**config.mk**
```make
export PLATFORM = asap7
export DESIGN_NAME = pkt_mux_reg
export DESIGN_NICKNAME = d
export VERILOG_FILES = /design/src/rtl/mux_pkg.sv /design/src/rtl/rr_arbiter.sv /design/src/rtl/pkt_mux_reg.sv
export SDC_FILE = /design/constraint.sdc
export NUM_CORES = 1
export LEC_CHECK = 0
export BUFFER_PORTS_ARGS = -buffer_cell BUFx4_ASAP7_75t_R
export CAP_MARGIN = 20
export CORE_MARGIN = 0.75
export CORE_UTILIZATION = 33
export CORNER = BC
export CTS_CLUSTER_SIZE = 25
export DETAILED_ROUTE_END_ITERATION = 12
export MAX_ROUTING_LAYER = M5
export SLEW_MARGIN = 10
export SYNTH_ARGS = -nofsm -noshare
export SYNTH_HDL_FRONTEND = slang
export SYNTH_SLANG_ARGS = --single-unit
export TNS_END_PERCENT = 30
```
**constraint.sdc**
```tcl
# times in ps, capacitances in fF
create_clock -name clk -period 376 [get_ports clk]
set_clock_uncertainty 10 [all_clocks]
set_input_delay 37.6 -clock clk [delete_from_list [all_inputs] [get_ports clk]]
set_output_delay 37.6 -clock clk [all_outputs]
set_load 1 [all_outputs]
```
**src/rtl/mux_pkg.sv**
```systemverilog
`default_nettype none
// ============================================================================
//  Module      : mux_pkg
//  Description : Shared definitions for the packet mux: grant policy codes
//                and the packet-lock state encoding.
//  Revision    : 1.0 - initial release
// ============================================================================
package mux_pkg;

    // Grant policy selector values for pkt_mux_reg.MODE
    localparam int MODE_SEL = 0;   // explicit channel select via sel/sel_en
    localparam int MODE_RR  = 1;   // round-robin among valid channels

    // IDLE: no channel owns the output; LOCK: a packet is in progress
    typedef enum logic [0:0] {
        IDLE = 1'b0,
        LOCK = 1'b1
    } state_t;

endpackage : mux_pkg
`default_nettype wire

```
**src/rtl/rr_arbiter.sv**
```systemverilog
`default_nettype none
// ============================================================================
//  Module      : rr_arbiter
//  Description : Combinational round-robin search. Returns the first
//                requesting index at or above ptr, wrapping N-1 -> 0.
//  Ports       : req[N]      - request vector
//                ptr[SW]     - search start index (0..N-1)
//                grant[SW]   - chosen index (0 when nothing requested)
//                grant_valid - at least one request present
//  Revision    : 1.0 - initial release
// ============================================================================
module rr_arbiter #(
    parameter int N  = 2,
    parameter int SW = 1
) (
    input  logic [N-1:0]  req,
    input  logic [SW-1:0] ptr,
    output logic [SW-1:0] grant,
    output logic          grant_valid
);

    localparam int          NP  = 2 ** SW;
    localparam logic [SW:0] c_N = (SW + 1)'(N);

    // Requests padded to a power of two so any SW-bit index is in range
    logic [NP-1:0] w_req_pad;
    logic [SW:0]   w_idx;

    // Walk the offsets from farthest to nearest so the nearest requester
    // (the one closest to ptr going upward) is the last to write grant.
    always_comb begin
        w_req_pad         = '0;
        w_req_pad[N-1:0]  = req;
        grant             = '0;
        grant_valid       = 1'b0;
        w_idx             = '0;
        for (int k = N - 1; k >= 0; k--) begin
            w_idx = {1'b0, ptr} + (SW + 1)'(k);
            if (w_idx >= c_N) begin
                w_idx = w_idx - c_N;
            end
            if (w_req_pad[w_idx[SW-1:0]]) begin
                grant       = w_idx[SW-1:0];
                grant_valid = 1'b1;
            end
        end
    end

endmodule : rr_arbiter
`default_nettype wire

```
**src/rtl/pkt_mux_reg.sv**
```systemverilog
`default_nettype none
// ============================================================================
//  Module      : pkt_mux_reg
//  Description : N-to-1 packet multiplexer with a single registered output
//                stage. A channel is granted at packet start and held until
//                its last beat transfers. Grant is chosen by explicit select
//                (MODE_SEL) or round-robin (MODE_RR).
//  Ports       : clk, areset_n              - clock, async active-low reset
//                in_valid/in_data/in_last   - N input channels
//                in_ready                   - per-channel accept (one-hot/0)
//                sel_en, sel                - channel select (MODE_SEL only)
//                out_valid/out_data/out_last- registered output beat
//                out_ready                  - downstream accept
//  Revision    : 1.0 - initial release
// ============================================================================
module pkt_mux_reg
    import mux_pkg::*;
#(
    parameter  int W    = 8,
    parameter  int N    = 2,
    parameter  int MODE = MODE_SEL,
    localparam int SW   = (N > 1) ? $clog2(N) : 1
) (
    input  logic           clk,
    input  logic           areset_n,
    input  logic [N-1:0]   in_valid,
    input  logic [N*W-1:0] in_data,
    input  logic [N-1:0]   in_last,
    output logic [N-1:0]   in_ready,
    input  logic           sel_en,
    input  logic [SW-1:0]  sel,
    output logic           out_valid,
    output logic [W-1:0]   out_data,
    output logic           out_last,
    input  logic           out_ready
);

    localparam logic [SW:0] c_N = (SW + 1)'(N);

    // ------------------------------------------------------------------
    // Elaboration-time parameter legality
    // ------------------------------------------------------------------
    if (N < 2 || N > 16) begin : g_chk_n
        $error("pkt_mux_reg: N must be in 2..16");
    end
    if (MODE != MODE_SEL && MODE != MODE_RR) begin : g_chk_mode
        $error("pkt_mux_reg: MODE must be MODE_SEL or MODE_RR");
    end
    if (W < 1) begin : g_chk_w
        $error("pkt_mux_reg: W must be >= 1");
    end

    state_t        r_state, w_state_nxt;
    logic [SW-1:0] r_grant, w_grant_nxt;
    logic [SW-1:0] r_rr_ptr, w_rr_ptr_nxt;

    logic          r_out_valid;
    logic [W-1:0]  r_out_data;
    logic          r_out_last;

    logic [SW-1:0] w_cand;       // IDLE candidate channel
    logic          w_cand_ok;    // candidate exists and is in range
    logic          w_locked;
    logic          w_load_ok;    // output register can take a beat
    logic [SW-1:0] w_gidx;       // channel currently granted
    logic          w_g_ok;
    logic [N-1:0]  w_ready;
    logic          w_xfer;
    logic [W-1:0]  w_xdata;
    logic          w_xlast;

    // ------------------------------------------------------------------
    // Candidate selection while IDLE
    // ------------------------------------------------------------------
    if (MODE == MODE_RR) begin : g_rr
        rr_arbiter #(
            .N  (N),
            .SW (SW)
        ) u_rr_arbiter (
            .req         (in_valid),
            .ptr         (r_rr_ptr),
            .grant       (w_cand),
            .grant_valid (w_cand_ok)
        );
    end else begin : g_sel
        // Out-of-range select (sel >= N) grants nobody
        always_comb begin
            w_cand    = sel_en ? sel : '0;
            w_cand_ok = ({1'b0, w_cand} < c_N);
        end
    end

    assign w_locked  = (r_state == LOCK);
    assign w_load_ok = !r_out_valid || out_ready;
    assign w_gidx    = w_locked ? r_grant : w_cand;
    assign w_g_ok    = w_locked || w_cand_ok;

    // While locked the owner is ready even without valid; while idle only a
    // valid candidate is, so an idle channel's ready never appears alone.
    // Ready is forced low for the whole time reset is asserted.
    for (genvar g = 0; g < N; g++) begin : g_ready
        assign w_ready[g] = areset_n && w_load_ok && w_g_ok &&
                            (w_gidx == SW'(g)) && (w_locked || in_valid[g]);
    end

    assign in_ready = w_ready;
    assign w_xfer   = |(w_ready & in_valid);

    // Beat mux: at most one ready bit is set, so a priority loop is safe
    always_comb begin
        w_xdata = '0;
        w_xlast = 1'b0;
        for (int g = 0; g < N; g++) begin
            if (w_ready[g] && in_valid[g]) begin
                w_xdata = in_data[g*W +: W];
                w_xlast = in_last[g];
            end
        end
    end

    // ------------------------------------------------------------------
    // Packet lock FSM
    // ------------------------------------------------------------------
    always_ff @(posedge clk or negedge areset_n) begin
        if (!areset_n) begin
            r_state  <= IDLE;
            r_grant  <= '0;
            r_rr_ptr <= '0;
        end else begin
            r_state  <= w_state_nxt;
            r_grant  <= w_grant_nxt;
            r_rr_ptr <= w_rr_ptr_nxt;
        end
    end

    always_comb begin
        w_state_nxt  = r_state;
        w_grant_nxt  = r_grant;
        w_rr_ptr_nxt = r_rr_ptr;
        if (w_xfer) begin
            case (r_state)
                IDLE: begin
                    // Single-beat packets never take the lock
                    if (!w_xlast) begin
                        w_state_nxt = LOCK;
                        w_grant_nxt = w_gidx;
                    end
                end
                LOCK: begin
                    if (w_xlast) begin
                        w_state_nxt = IDLE;
                    end
                end
            endcase
            // Next round-robin search starts just past the finishing owner
            if (w_xlast) begin
                w_rr_ptr_nxt = ({1'b0, w_gidx} == c_N - 1'b1) ? '0 : w_gidx + 1'b1;
            end
        end
    end

    // ------------------------------------------------------------------
    // Output register: data/last only change when a new beat is loaded,
    // so they hold stable under backpressure.
    // ------------------------------------------------------------------
    always_ff @(posedge clk or negedge areset_n) begin
        if (!areset_n) begin
            r_out_valid <= 1'b0;
            r_out_data  <= '0;
            r_out_last  <= 1'b0;
        end else if (w_load_ok) begin
            r_out_valid <= w_xfer;
            if (w_xfer) begin
                r_out_data <= w_xdata;
                r_out_last <= w_xlast;
            end
        end
    end

    assign out_valid = r_out_valid;
    assign out_data  = r_out_data;
    assign out_last  = r_out_last;

endmodule : pkt_mux_reg
`default_nettype wire

```
# Word-level counts from Yosys, hierarchy flattened
# Cells that the tools add are included.
# word_totals
reg_bits,12
latchBits,0
ram_bits,0
romBits,0
in_bits,25
out_inout_bits,12
word_cells,30
n_memories,0
# op_classes
addsub,0
mul,0
n_div,0
magnitude_cmp,0
eq_ne,0
shifts,0
muxes,7
n_bitwise,4
n_reduce_logical,14
# ops
operator,n
$mux 8,2
$logic_and 1x1->1,7
$mux 1,5
$logic_or 1x1->1,3
$not 1->1,3
$reduce_and 3->1,1
$and 2x2->2,1
$reduce_and 2->1,1
$reduce_or 2->1,1
$logic_not 1->1,1

# Logic depth before layout (Yosys ltp)
# Gate-level depths: netlist of the first run.
# logic_depth
depth_word,10
ltp_mapped,7

# Worst setup path before layout of the first run
# OpenSTA, ideal clock, no wires.
# synth_path
path_type,register to register
from,"register r_out_valid, in the netlist out_valid"
to,"register r_out_data[0], in the netlist out_data[0]"
arrival_ps,152.6
t_required_ps,351.4
setup_slack_ps,198.7
path_stages_with_launch,7
n_path_buf,2
synth_period_minus_slack_ps,177.3
path_cell_list,DFFASRHQNx1 > OA21x2 > OA211x2 > BUFx6f > NOR2x2 > BUFx6f > AO21x2
# synth_via
elab_chain_cells,8
# synth_rtl
item,line,text
from (decl),pkt_mux_reg.sv:57,logic r_out_valid;
from (signal assigned),pkt_mux_reg.sv:172,r_out_valid <= w_xfer;
$logic_not 1->1 *,pkt_mux_reg.sv:94,assign w_load_ok = !r_out_valid || out_ready;
$logic_or 1x1->1 *,pkt_mux_reg.sv:94,
$logic_and 1x1->1 (2 in a row),pkt_mux_reg.sv:102,assign w_ready[g] = areset_n && w_load_ok && w_g_ok &&
$logic_and 1x1->1,pkt_mux_reg.sv:103,(w_gidx == SW'(g)) && (w_locked || in_valid[g]);
$and 2x2->2 or $logic_and 1x1->1 (tied branches),"pkt_mux_reg.sv:107, pkt_mux_reg.sv:114",
$reduce_or 2->1 or $mux 8 (tied branches),"pkt_mux_reg.sv:107, pkt_mux_reg.sv:114",
$reduce_and 2->1 (no line) or $mux 8 (tied branches),n/a,
to (signal assigned),pkt_mux_reg.sv:174,r_out_data <= w_xdata;
to (decl),pkt_mux_reg.sv:58,logic [W-1:0] r_out_data;
# Mark *: on every way between the ends. The rest lies on a longest branch, timed or not.
# A chain may end at the register's enable or synchronous reset.

# Worst setup path after layout of the first run
# layout_path
from,register r_state
to,output in_ready[1]
# layout_via
elab_chain_cells,3
# layout_rtl
item,line,text
from (decl),pkt_mux_reg.sv:53,"state_t r_state, w_state_nxt;"
from (signal assigned),pkt_mux_reg.sv:130,r_state <= w_state_nxt;
$mux 1,pkt_mux_reg.sv:95,assign w_gidx = w_locked ? r_grant : w_cand;
$logic_and 1x1->1,pkt_mux_reg.sv:102,
$logic_and 1x1->1 *,pkt_mux_reg.sv:103,
to (decl),pkt_mux_reg.sv:29,"output logic [N-1:0] in_ready,"
# Marks and branches as above.

==> impl_metrics.env, run 1 <==
export IMPL_wire_per_inst_um=1.314
export IMPL_path_buf_inv=1
export IMPL_drc=0
export IMPL_hold_viol_final=0
export IMPL_leakage_nw=7.318
export IMPL_numCtsBuffers=3
export IMPL_gp_congestion=0.4833
export IMPL_num_rows=19
export IMPL_grt_use_total=0.07309
export IMPL_grt_setup_unrepaired="false"
export IMPL_critPathRequiredTime_ps=328
export IMPL_syn_avg_cell_area_um2=0.1464
export IMPL_io_pins=37
export IMPL_end_kind="output pin"
export IMPL_synth_area_um2=9.812
export IMPL_synth_fa_ha_area_frac=0
export IMPL_die_h_um=6.952
export IMPL_drv_cap=0
export IMPL_cts_sinks=12
export IMPL_cp_cell_sequence="NOR2x1, OA211x2, AO21x1, BUFx4"
export IMPL_areaGrowthSynthToFinish_pct=52.16
export IMPL_layout_commonest_cell="BUFx4"
export IMPL_post_cts_setup_buffer_count=0
export IMPL_slew_headroom=0.8449
export IMPL_grt_pass1_vias=832
export IMPL_yosys_area_share_simple=0.1218
export IMPL_n_fill_cell=169
export IMPL_setup_worst_path_start_class="register"
export IMPL_io_buffers=36
export IMPL_worst_path_max_delay_cell="DFFASRHQNx1"
export IMPL_fin_nets=142
export IMPL_hpwl_um=165.3
export IMPL_layout_common_cells="BUFx4 (36), INVx1 (14), DFFASRHQNx1 (12), TIEHIx1 (12)"
export IMPL_yosys_cell_types_count=20
export IMPL_worstSetupPathType="register to output pin"
export IMPL_worstSkewPairLatency_ps=29
export IMPL_cts_tree="done"
export IMPL_grt_max_degree=14
export IMPL_vias=788
export IMPL_post_place_ws_ps=166.3
export IMPL_yosysSeqAreaShare=0.4636
export IMPL_synth_compound_area_share=0.3031
export IMPL_drt_initial_drc_count=11
export IMPL_diodes=0
export IMPL_synth_comb_area_leader="compound AO/OA/AOI/OAI gates"
export IMPL_syn_inst=67
export IMPL_fin_crit_ps=233.0
export IMPL_tightest_slew_ps=49.63
export IMPL_path_delay_family="flip-flops"
export IMPL_status="complete, no violations"
export IMPL_period_share=0.6197
export IMPL_fp_coreArea_um2=27.70
export IMPL_avgViaCountPerCell=5.150
export IMPL_fin_ws_ps=143.0
export IMPL_final_antenna_net_count=0
export IMPL_start_util=0.3542
export IMPL_cts_buffer_depth=2
export IMPL_root_buffer="BUFx2"
export IMPL_layout_drive_gt1_share=0.5130
export IMPL_synth_xor_area_frac=0
export IMPL_whs_ps=7.534
export IMPL_drt_wl_total_um=201
export IMPL_clk_pin_slew_ps=15
export IMPL_cp_max_fo=10
export IMPL_die_w_um=6.952
export IMPL_fmax_mhz=4292
export IMPL_synth_seq_cells=12
export IMPL_max_stage_delay_ps=60
export IMPL_setup_viol=0
export IMPL_powerDensity_nw_per_um2=16860
export IMPL_arrival_ps=185
export IMPL_dr_pass1_iters=2
export IMPL_htreeDepth=1
export IMPL_ys_warn_count=1
export IMPL_grt_overflow_total=0
export IMPL_fin_tns_setup_ps=0
export IMPL_ir_worst_vdd_v=0.006103
export IMPL_die_area_um2=48.33
export IMPL_final_max_slew_viol_count=0
export IMPL_worstHoldPathType="input pin to register"
export IMPL_grt_pass1_wl_um=349
-- registers in the layout, summed over array words and instances, names as in the netlist --
register   count
r_grant        1
out_valid      1
out_last       1
out_data       8
r_state        1
-- cell usage after synthesis --
library cell,instances,area [um^2]
OA211x2,3,0.3499
AO21x2,8,0.8165
AND3x1,1,0.08748
AO22x1,8,1.050
OAI22x1,1,0.1458
NOR2x2,1,0.1458
OA21x2,2,0.2041
TIEHIx1,1,0.04374
INVx1,14,0.6124
AO21x1,2,0.1750
AND4x1,1,0.1021
AND2x2,1,0.08748
AOI21x1,1,0.1166
BUFx6f,3,0.4374
NAND3x1,1,0.1604
OR2x2,1,0.08748
OAI21x1,1,0.1166
DFFASRHQNx1,12,4.549
AND4x2,3,0.3499
NOR2x1,2,0.1750
-- report_power, final --
part / total (mW) / switching (mW) / leakage (nW) / internal, mW
sequential: 0.0950 / 0.0145 / 1.39 / 0.0804
clock: 0.0250 / 0.0143 / 0.130 / 0.0108
combinational: 0.132 / 0.0510 / 5.79 / 0.0807
total: 0.252 / 0.0798 / 7.32 / 0.172
-- through the flow --
step | instance area, um^2 | total power, mW | utilization | instances
finish | 14.93 | 0.2517 | 0.5389 | 153
global route | 14.93 | 0.2632 | 0.5389 | 153
CTS | 14.93 | 0.2539 | 0.5389 | 153
detailed placement | 14.64 | 0.2289 | 0.5284 | 149
global placement | 14.64 | 0.2284 | 0.5284 | 149
floorplan | 10.29 | 0.1824 | - | 78
-- path summary, 6_finish.rpt --
path	startpoint	to	slack, ps	cells after the start
worst max register to register	r_state	out_data[5]	187	4
worst min register to register	out_last	out_last	29	1
max in group asynchronous	areset_n	out_data[7]	334	2
worst max-delay path	r_state	in_ready[1]	143	4
min in group asynchronous	areset_n	out_data[3]	9	2
worst min-delay path	out_ready	out_valid	8	2
-- layer usage --
layer	vias up	wire length, um	track usage
M1	315	-	-
M2	396	73	0.1140
M3	48	94	0.1035
M4	29	17	0.03422
M5	0	15	0.02564
M6	0	0	-
M7	-	0	-
-- cells by family after synthesis --
logic type,count (synthesis)
buf+inv,17
simple gates,11
compound gates,26
flops,12
other cells,1
-- area by class of cell --
| type | instances | area [um^2] | area share |
|---|---|---|---|
| clock buffers | 3 | 0.2187 | 0.01465 |
| well taps | 38 | 1.108 | 0.07422 |
| tie cells | 12 | 0.5249 | 0.03516 |
| repair buffers | 37 | 3.747 | 0.2510 |
| flip-flops and latches | 12 | 4.549 | 0.3047 |
| inverters | 14 | 0.6124 | 0.04102 |
| multi-input cells | 37 | 4.170 | 0.2793 |
-- what timing repair did --
item	4_1_cts	5_1_grt
hold buffers	1	0
hold endpoints to repair	12	0
resized for setup	0	0
Power figures use the tool's default switching activity.
==> run 2: changes to the inputs <==
- clock period: 376 -> 194 ps (I/O delays scaled with it)
==> run 2 against run 1 <==
  * The run now ends with negative setup slack unresolved
  * Cell count grew 7.8%
  * Sequential share of layout area down 2.3 points
  * Setup slack got worse by 140 ps
  * Final area is 8.1% higher
  * Largest cell class is now non-clock buffers
==> impl_metrics.env, run 2 (synthesized netlist as in run 1, its figures left out) <==
export IMPL_status="finished, violations left"
export IMPL_violations="negative setup slack"
export IMPL_start_util=0.3542
export IMPL_gp_congestion=0.4921
export IMPL_power_uw=550.7
export IMPL_leakage_nw=8.431
export IMPL_wl_m2_um=74
export IMPL_final_antenna_net_count=0
export IMPL_grt_setup_unrepaired="true"
export IMPL_drt_initial_drc_count=14
export IMPL_dr_pass1_iters=2
export IMPL_arrival_ps=165
export IMPL_wire_per_inst_um=1.309
export IMPL_powerDensity_nw_per_um2=34120
export IMPL_grt_overflow_total=0
export IMPL_grt_use_total=0.07802
export IMPL_setup_viol=1
export IMPL_layout_common_cells="BUFx4 (35), INVx1 (14), DFFASRHQNx1 (12), TIEHIx1 (12)"
export IMPL_hold_viol_final=0
export IMPL_critPathRequiredTime_ps=165
export IMPL_grt_max_degree=13
export IMPL_cp_max_fo=5
export IMPL_tightest_slew_ps=35.25
export IMPL_slew_headroom=0.8899
export IMPL_ir_worst_vdd_v=0.01469
export IMPL_io_buffers=36
export IMPL_largest_reg_flops=8
export IMPL_setup_worst_path_start_class="register"
export IMPL_fmax_mhz=5132
export IMPL_vias=885
export IMPL_die_h_um=6.952
export IMPL_drv_cap=0
export IMPL_drc=0
export IMPL_end_kind="output pin"
export IMPL_wl_m3_um=106
export IMPL_post_place_ws_ps=14.77
export IMPL_cts_tree="done"
export IMPL_die_area_um2=48.33
export IMPL_htreeDepth=1
export IMPL_fp_coreArea_um2=27.70
export IMPL_fin_ws_ps=-0.8718
export IMPL_fin_crit_ps=194.9
export IMPL_grt_pass1_vias=919
export IMPL_final_cell_count_no_fill=165
export IMPL_final_max_slew_viol_count=0
export IMPL_avgViaCountPerCell=5.364
export IMPL_diodes=0
export IMPL_worstSkewPairLatency_ps=30
export IMPL_die_w_um=6.952
export IMPL_place_inst=151
export IMPL_numCtsBuffers=3
export IMPL_areaGrowthSynthToFinish_pct=64.49
export IMPL_clk_pin_slew_ps=18
export IMPL_layout_commonest_cell="BUFx4"
export IMPL_cts_buffer_depth=2
export IMPL_num_rows=19
export IMPL_drt_wl_total_um=216
export IMPL_io_pins=37
export IMPL_worstSetupPathType="register to output pin"
export IMPL_n_fill_cell=166
export IMPL_worstHoldPathType="input pin to asynchronous set/reset pin"
export IMPL_layout_drive_gt1_share=0.5591
export IMPL_grt_pass1_wl_um=369
export IMPL_cts_sinks=12
export IMPL_root_buffer="BUFx2"
export IMPL_fin_nets=153
export IMPL_hpwl_um=178.6
export IMPL_wl_m4_um=18
export IMPL_period_share=1.004
[run 2: cell count changes in the layout (fill, tap and decap cells not counted), sizes merged]
cell / previous run / this run
BUF: 40 / 51
NOR2: 3 / 4
[run 2: final timing paths]
kind	to	from	cells past startpoint	slack [ps]
setup / recovery	in_ready[0]	r_state	5	-0.9
hold / removal	out_data[4]	areset_n	3	2
setup reg to reg	out_data[1]	r_state	6	1
hold reg to reg	out_last	out_last	1	29
max in group asynchronous	out_data[0]	areset_n	3	158
min in group clk	r_grant	in_valid[1]	4	7
[run 2: critical path: stages (launching register included)]
cell and delay, ps:
DFFASRHQNx1 54, BUFx3 20, NAND3x1 10, AND2x2 18
OA211x2 21, BUFx6f 12
[run 2: routing by layer]
metal / vias up / global-route usage / share of wire
M7: - / - / 0
M6: 0 / - / 0
M5: 0 / 0.03448 / 0.079
M4: 30 / 0.02310 / 0.083
M3: 65 / 0.1192 / 0.49
M2: 451 / 0.1173 / 0.34
M1: 339 / - / -
[run 2: repair_timing]
| action | CTS | global route |
|---|---|---|
| gates resized for setup | 1 | 2 |
| setup buffers | 6 | 0 |
| pin swaps | 5 | 5 |
| endpoints found under the hold margin | 13 | 0 |
| hold buffers | 3 | 0 |
| endpoints found under the setup margin | 2 | 13 |
| gates cloned | 0 | 1 |
[run 2: report_power, final]
group | total, mW | switching, mW | internal, mW | leakage, nW
combinational | 0.296 | 0.113 | 0.183 | 6.75
clock | 0.0757 | 0.0319 | 0.0438 | 0.283
sequential | 0.179 | 0.0230 | 0.156 | 1.39
[run 2: final cells by class]
| class | count | area, um^2 | area share |
|---|---|---|---|
| repair buffers | 47 | 4.636 | 0.2873 |
| flip-flops and latches | 12 | 4.549 | 0.2818 |
| multi-input cells | 38 | 4.316 | 0.2674 |
| well taps | 38 | 1.108 | 0.06865 |
| inverters | 14 | 0.6124 | 0.03794 |
| tie cells | 12 | 0.5249 | 0.03252 |
| clock buffers | 4 | 0.3937 | 0.02439 |
[run 2: stage by stage]
| stage | utilization | instance area, um^2 | hold slack, ps | setup TNS [ps] |
|---|---|---|---|---|
| after floorplan | - | 10.29 | -7.504 | 0 |
| after global placement | 0.5347 | 14.81 | 22.10 | 0 |
| after detailed placement | 0.5347 | 14.81 | 22.16 | 0 |
| after CTS | 0.5763 | 15.97 | 2.966 | -3.059 |
| after global routing | 0.5826 | 16.14 | 2.902 | -31.76 |
| final | 0.5826 | 16.14 | 2.364 | -0.8718 |
==> run 3: changes to the inputs <==
- MAX_ROUTING_LAYER: M5 -> unset
==> run 3 against run 2 <==
  * The flow still finishes with violations (negative setup slack)
  * Clock power decreased by 0.5%
  * Register-to-register slack got worse by 2 ps
  * Sequential power about the same
  * Combinational power decreased by 1%
  * Critical path depth unchanged
  * Via count decreased by 4.9%
  * Clock-buffer cell count unchanged
  * Total power decreased by 0.89%
==> impl_metrics.env, run 3 (synthesized netlist as in run 1, its figures left out) <==
export IMPL_wl_m3_um=99
export IMPL_powerDensity_nw_per_um2=34120
export IMPL_drt_initial_drc_count=15
export IMPL_final_max_slew_viol_count=0
export IMPL_layout_commonest_cell="BUFx4"
export IMPL_final_antenna_net_count=0
export IMPL_wl_m4_um=18
export IMPL_largest_reg_flops=8
export IMPL_num_rows=19
export IMPL_grt_overflow_total=0
export IMPL_fin_ws_ps=-0.7026
export IMPL_dr_pass1_iters=2
export IMPL_place_area_um2=14.81
export IMPL_vias=842
export IMPL_hpwl_um=179.5
export IMPL_drt_wl_total_um=213
export IMPL_multi_input_area_um2=4.170
export IMPL_setup_viol=4
export IMPL_drc=0
export IMPL_wl_m2_um=74
export IMPL_fp_coreArea_um2=27.70
export IMPL_grt_pass1_wl_um=364
export IMPL_cp_max_fo=5
export IMPL_numCtsBuffers=3
export IMPL_tightest_slew_ps=34.84
export IMPL_grt_setup_unrepaired="true"
export IMPL_worstSetupPathType="register to output pin"
export IMPL_cts_sinks=12
export IMPL_post_place_ws_ps=14.71
export IMPL_drv_cap=0
export IMPL_avgViaCountPerCell=5.134
export IMPL_pwr_share_comb=0.535
export IMPL_hold_viol_final=0
export IMPL_slew_headroom=0.8911
export IMPL_io_buffers=36
export IMPL_fmax_mhz=5136
export IMPL_root_buffer="BUFx2"
export IMPL_period_share=1.004
export IMPL_internal_power_uw=380.8
export IMPL_layout_common_cells="BUFx4 (35), INVx1 (14), DFFASRHQNx1 (12), TIEHIx1 (12)"
export IMPL_htreeDepth=1
export IMPL_n_fill_cell=154
export IMPL_worstHoldPathType="input pin to asynchronous set/reset pin"
export IMPL_fin_crit_ps=194.7
export IMPL_fin_nets=152
export IMPL_leakage_nw=8.272
export IMPL_violations="negative setup slack"
export IMPL_finish_utilization=0.5774
export IMPL_areaGrowthSynthToFinish_pct=63.01
export IMPL_fin_area_um2=15.99
export IMPL_ir_worst_vdd_v=0.01294
export IMPL_die_area_um2=48.33
export IMPL_layout_drive_gt1_share=0.5556
export IMPL_grt_use_total=0.06004
export IMPL_end_kind="output pin"
export IMPL_io_pins=37
export IMPL_arrival_ps=165
export IMPL_power_frac_seq=0.327
export IMPL_regArea_um2=4.549
export IMPL_cts_buffer_depth=2
export IMPL_grt_pass1_vias=916
export IMPL_gp_congestion=0.4583
export IMPL_p_sw_frac=0.3023
export IMPL_start_util=0.3542
export IMPL_switching_power_uw=165.0
export IMPL_cts_tree="done"
export IMPL_wire_per_inst_um=1.299
export IMPL_die_w_um=6.952
export IMPL_clkPwrFrac=0.138
export IMPL_status="finished, violations left"
export IMPL_grt_max_degree=13
export IMPL_diodes=0
export IMPL_worstSkewPairLatency_ps=30
export IMPL_setup_worst_path_start_class="register"
export IMPL_critPathRequiredTime_ps=165
export IMPL_clk_pin_slew_ps=17
export IMPL_die_h_um=6.952
[run 3: cell types whose count changed in the layout (fill, tap and decap cells not counted)]
cell,delta
NOR2x2,-1
[run 3: power by group through the flow]
stage	clock network, mW	logic (mW)	registers, mW
after floorplan	0	0.176	0.178
after global placement	0	0.264	0.184
after detailed placement	0	0.265	0.185
after CTS	0.0761	0.294	0.179
after global routing	0.0798	0.309	0.182
final	0.0753	0.292	0.179
[run 3: final timing paths]
check                            startpoint          end  slack (ps)  depth (start not counted)
worst max-delay path                r_state  in_ready[0]        -0.7                          5
worst min-delay path               areset_n  out_data[4]           3                          3
worst max register to register      r_state  out_data[3]        -0.2                          6
worst min register to register     out_last     out_last          29                          1
max in group asynchronous          areset_n  out_data[0]         158                          3
min in group clk                in_valid[1]      r_grant           7                          4
[run 3: through the flow]
step	total power, mW	instances	TNS (ps)	hold slack (ps)
6_report	0.5458	164	-0.9106	2.557
5_1_grt	0.5702	164	-49.71	2.660
4_1_cts	0.5487	164	-3.472	2.883
3_5_place_dp	0.4500	151	0	22.15
3_3_place_gp	0.4483	151	0	22.09
2_1_floorplan	0.3535	78	0	-7.504
[run 3: layer usage]
metal  vias up  part of all wire  track usage
M1         336                 -            -
M2         421              0.35       0.1142
M3          56              0.46       0.1166
M4          29             0.085      0.02481
M5           0             0.089      0.04156
M6           0                 0            0
M7           -                 0            0
[run 3: worst max-delay path, cell delays in order (launching register included)]
cell	delay, ps
DFFASRHQNx1	54
BUFx3	20
NAND3x1	10
AND2x2	18
OA211x2	21
BUFx6f	12
[run 3: timing repair]
item                                    in CTS  in global routing
hold endpoints to repair                    13                  0
setup buffers                                6                  0
pin swaps                                    5                  4
gates resized for setup                      1                  1
endpoints found under the setup margin       2                 13
hold buffers                                 3                  0
[run 3: cell type report]
cell class | count | area share
inverter | 14 | 0.03829
tie | 12 | 0.03282
timing repair buffer | 47 | 0.2899
tap | 38 | 0.06928
clock buffer | 4 | 0.02461
sequential | 12 | 0.2844
multi-input combinational | 37 | 0.2607
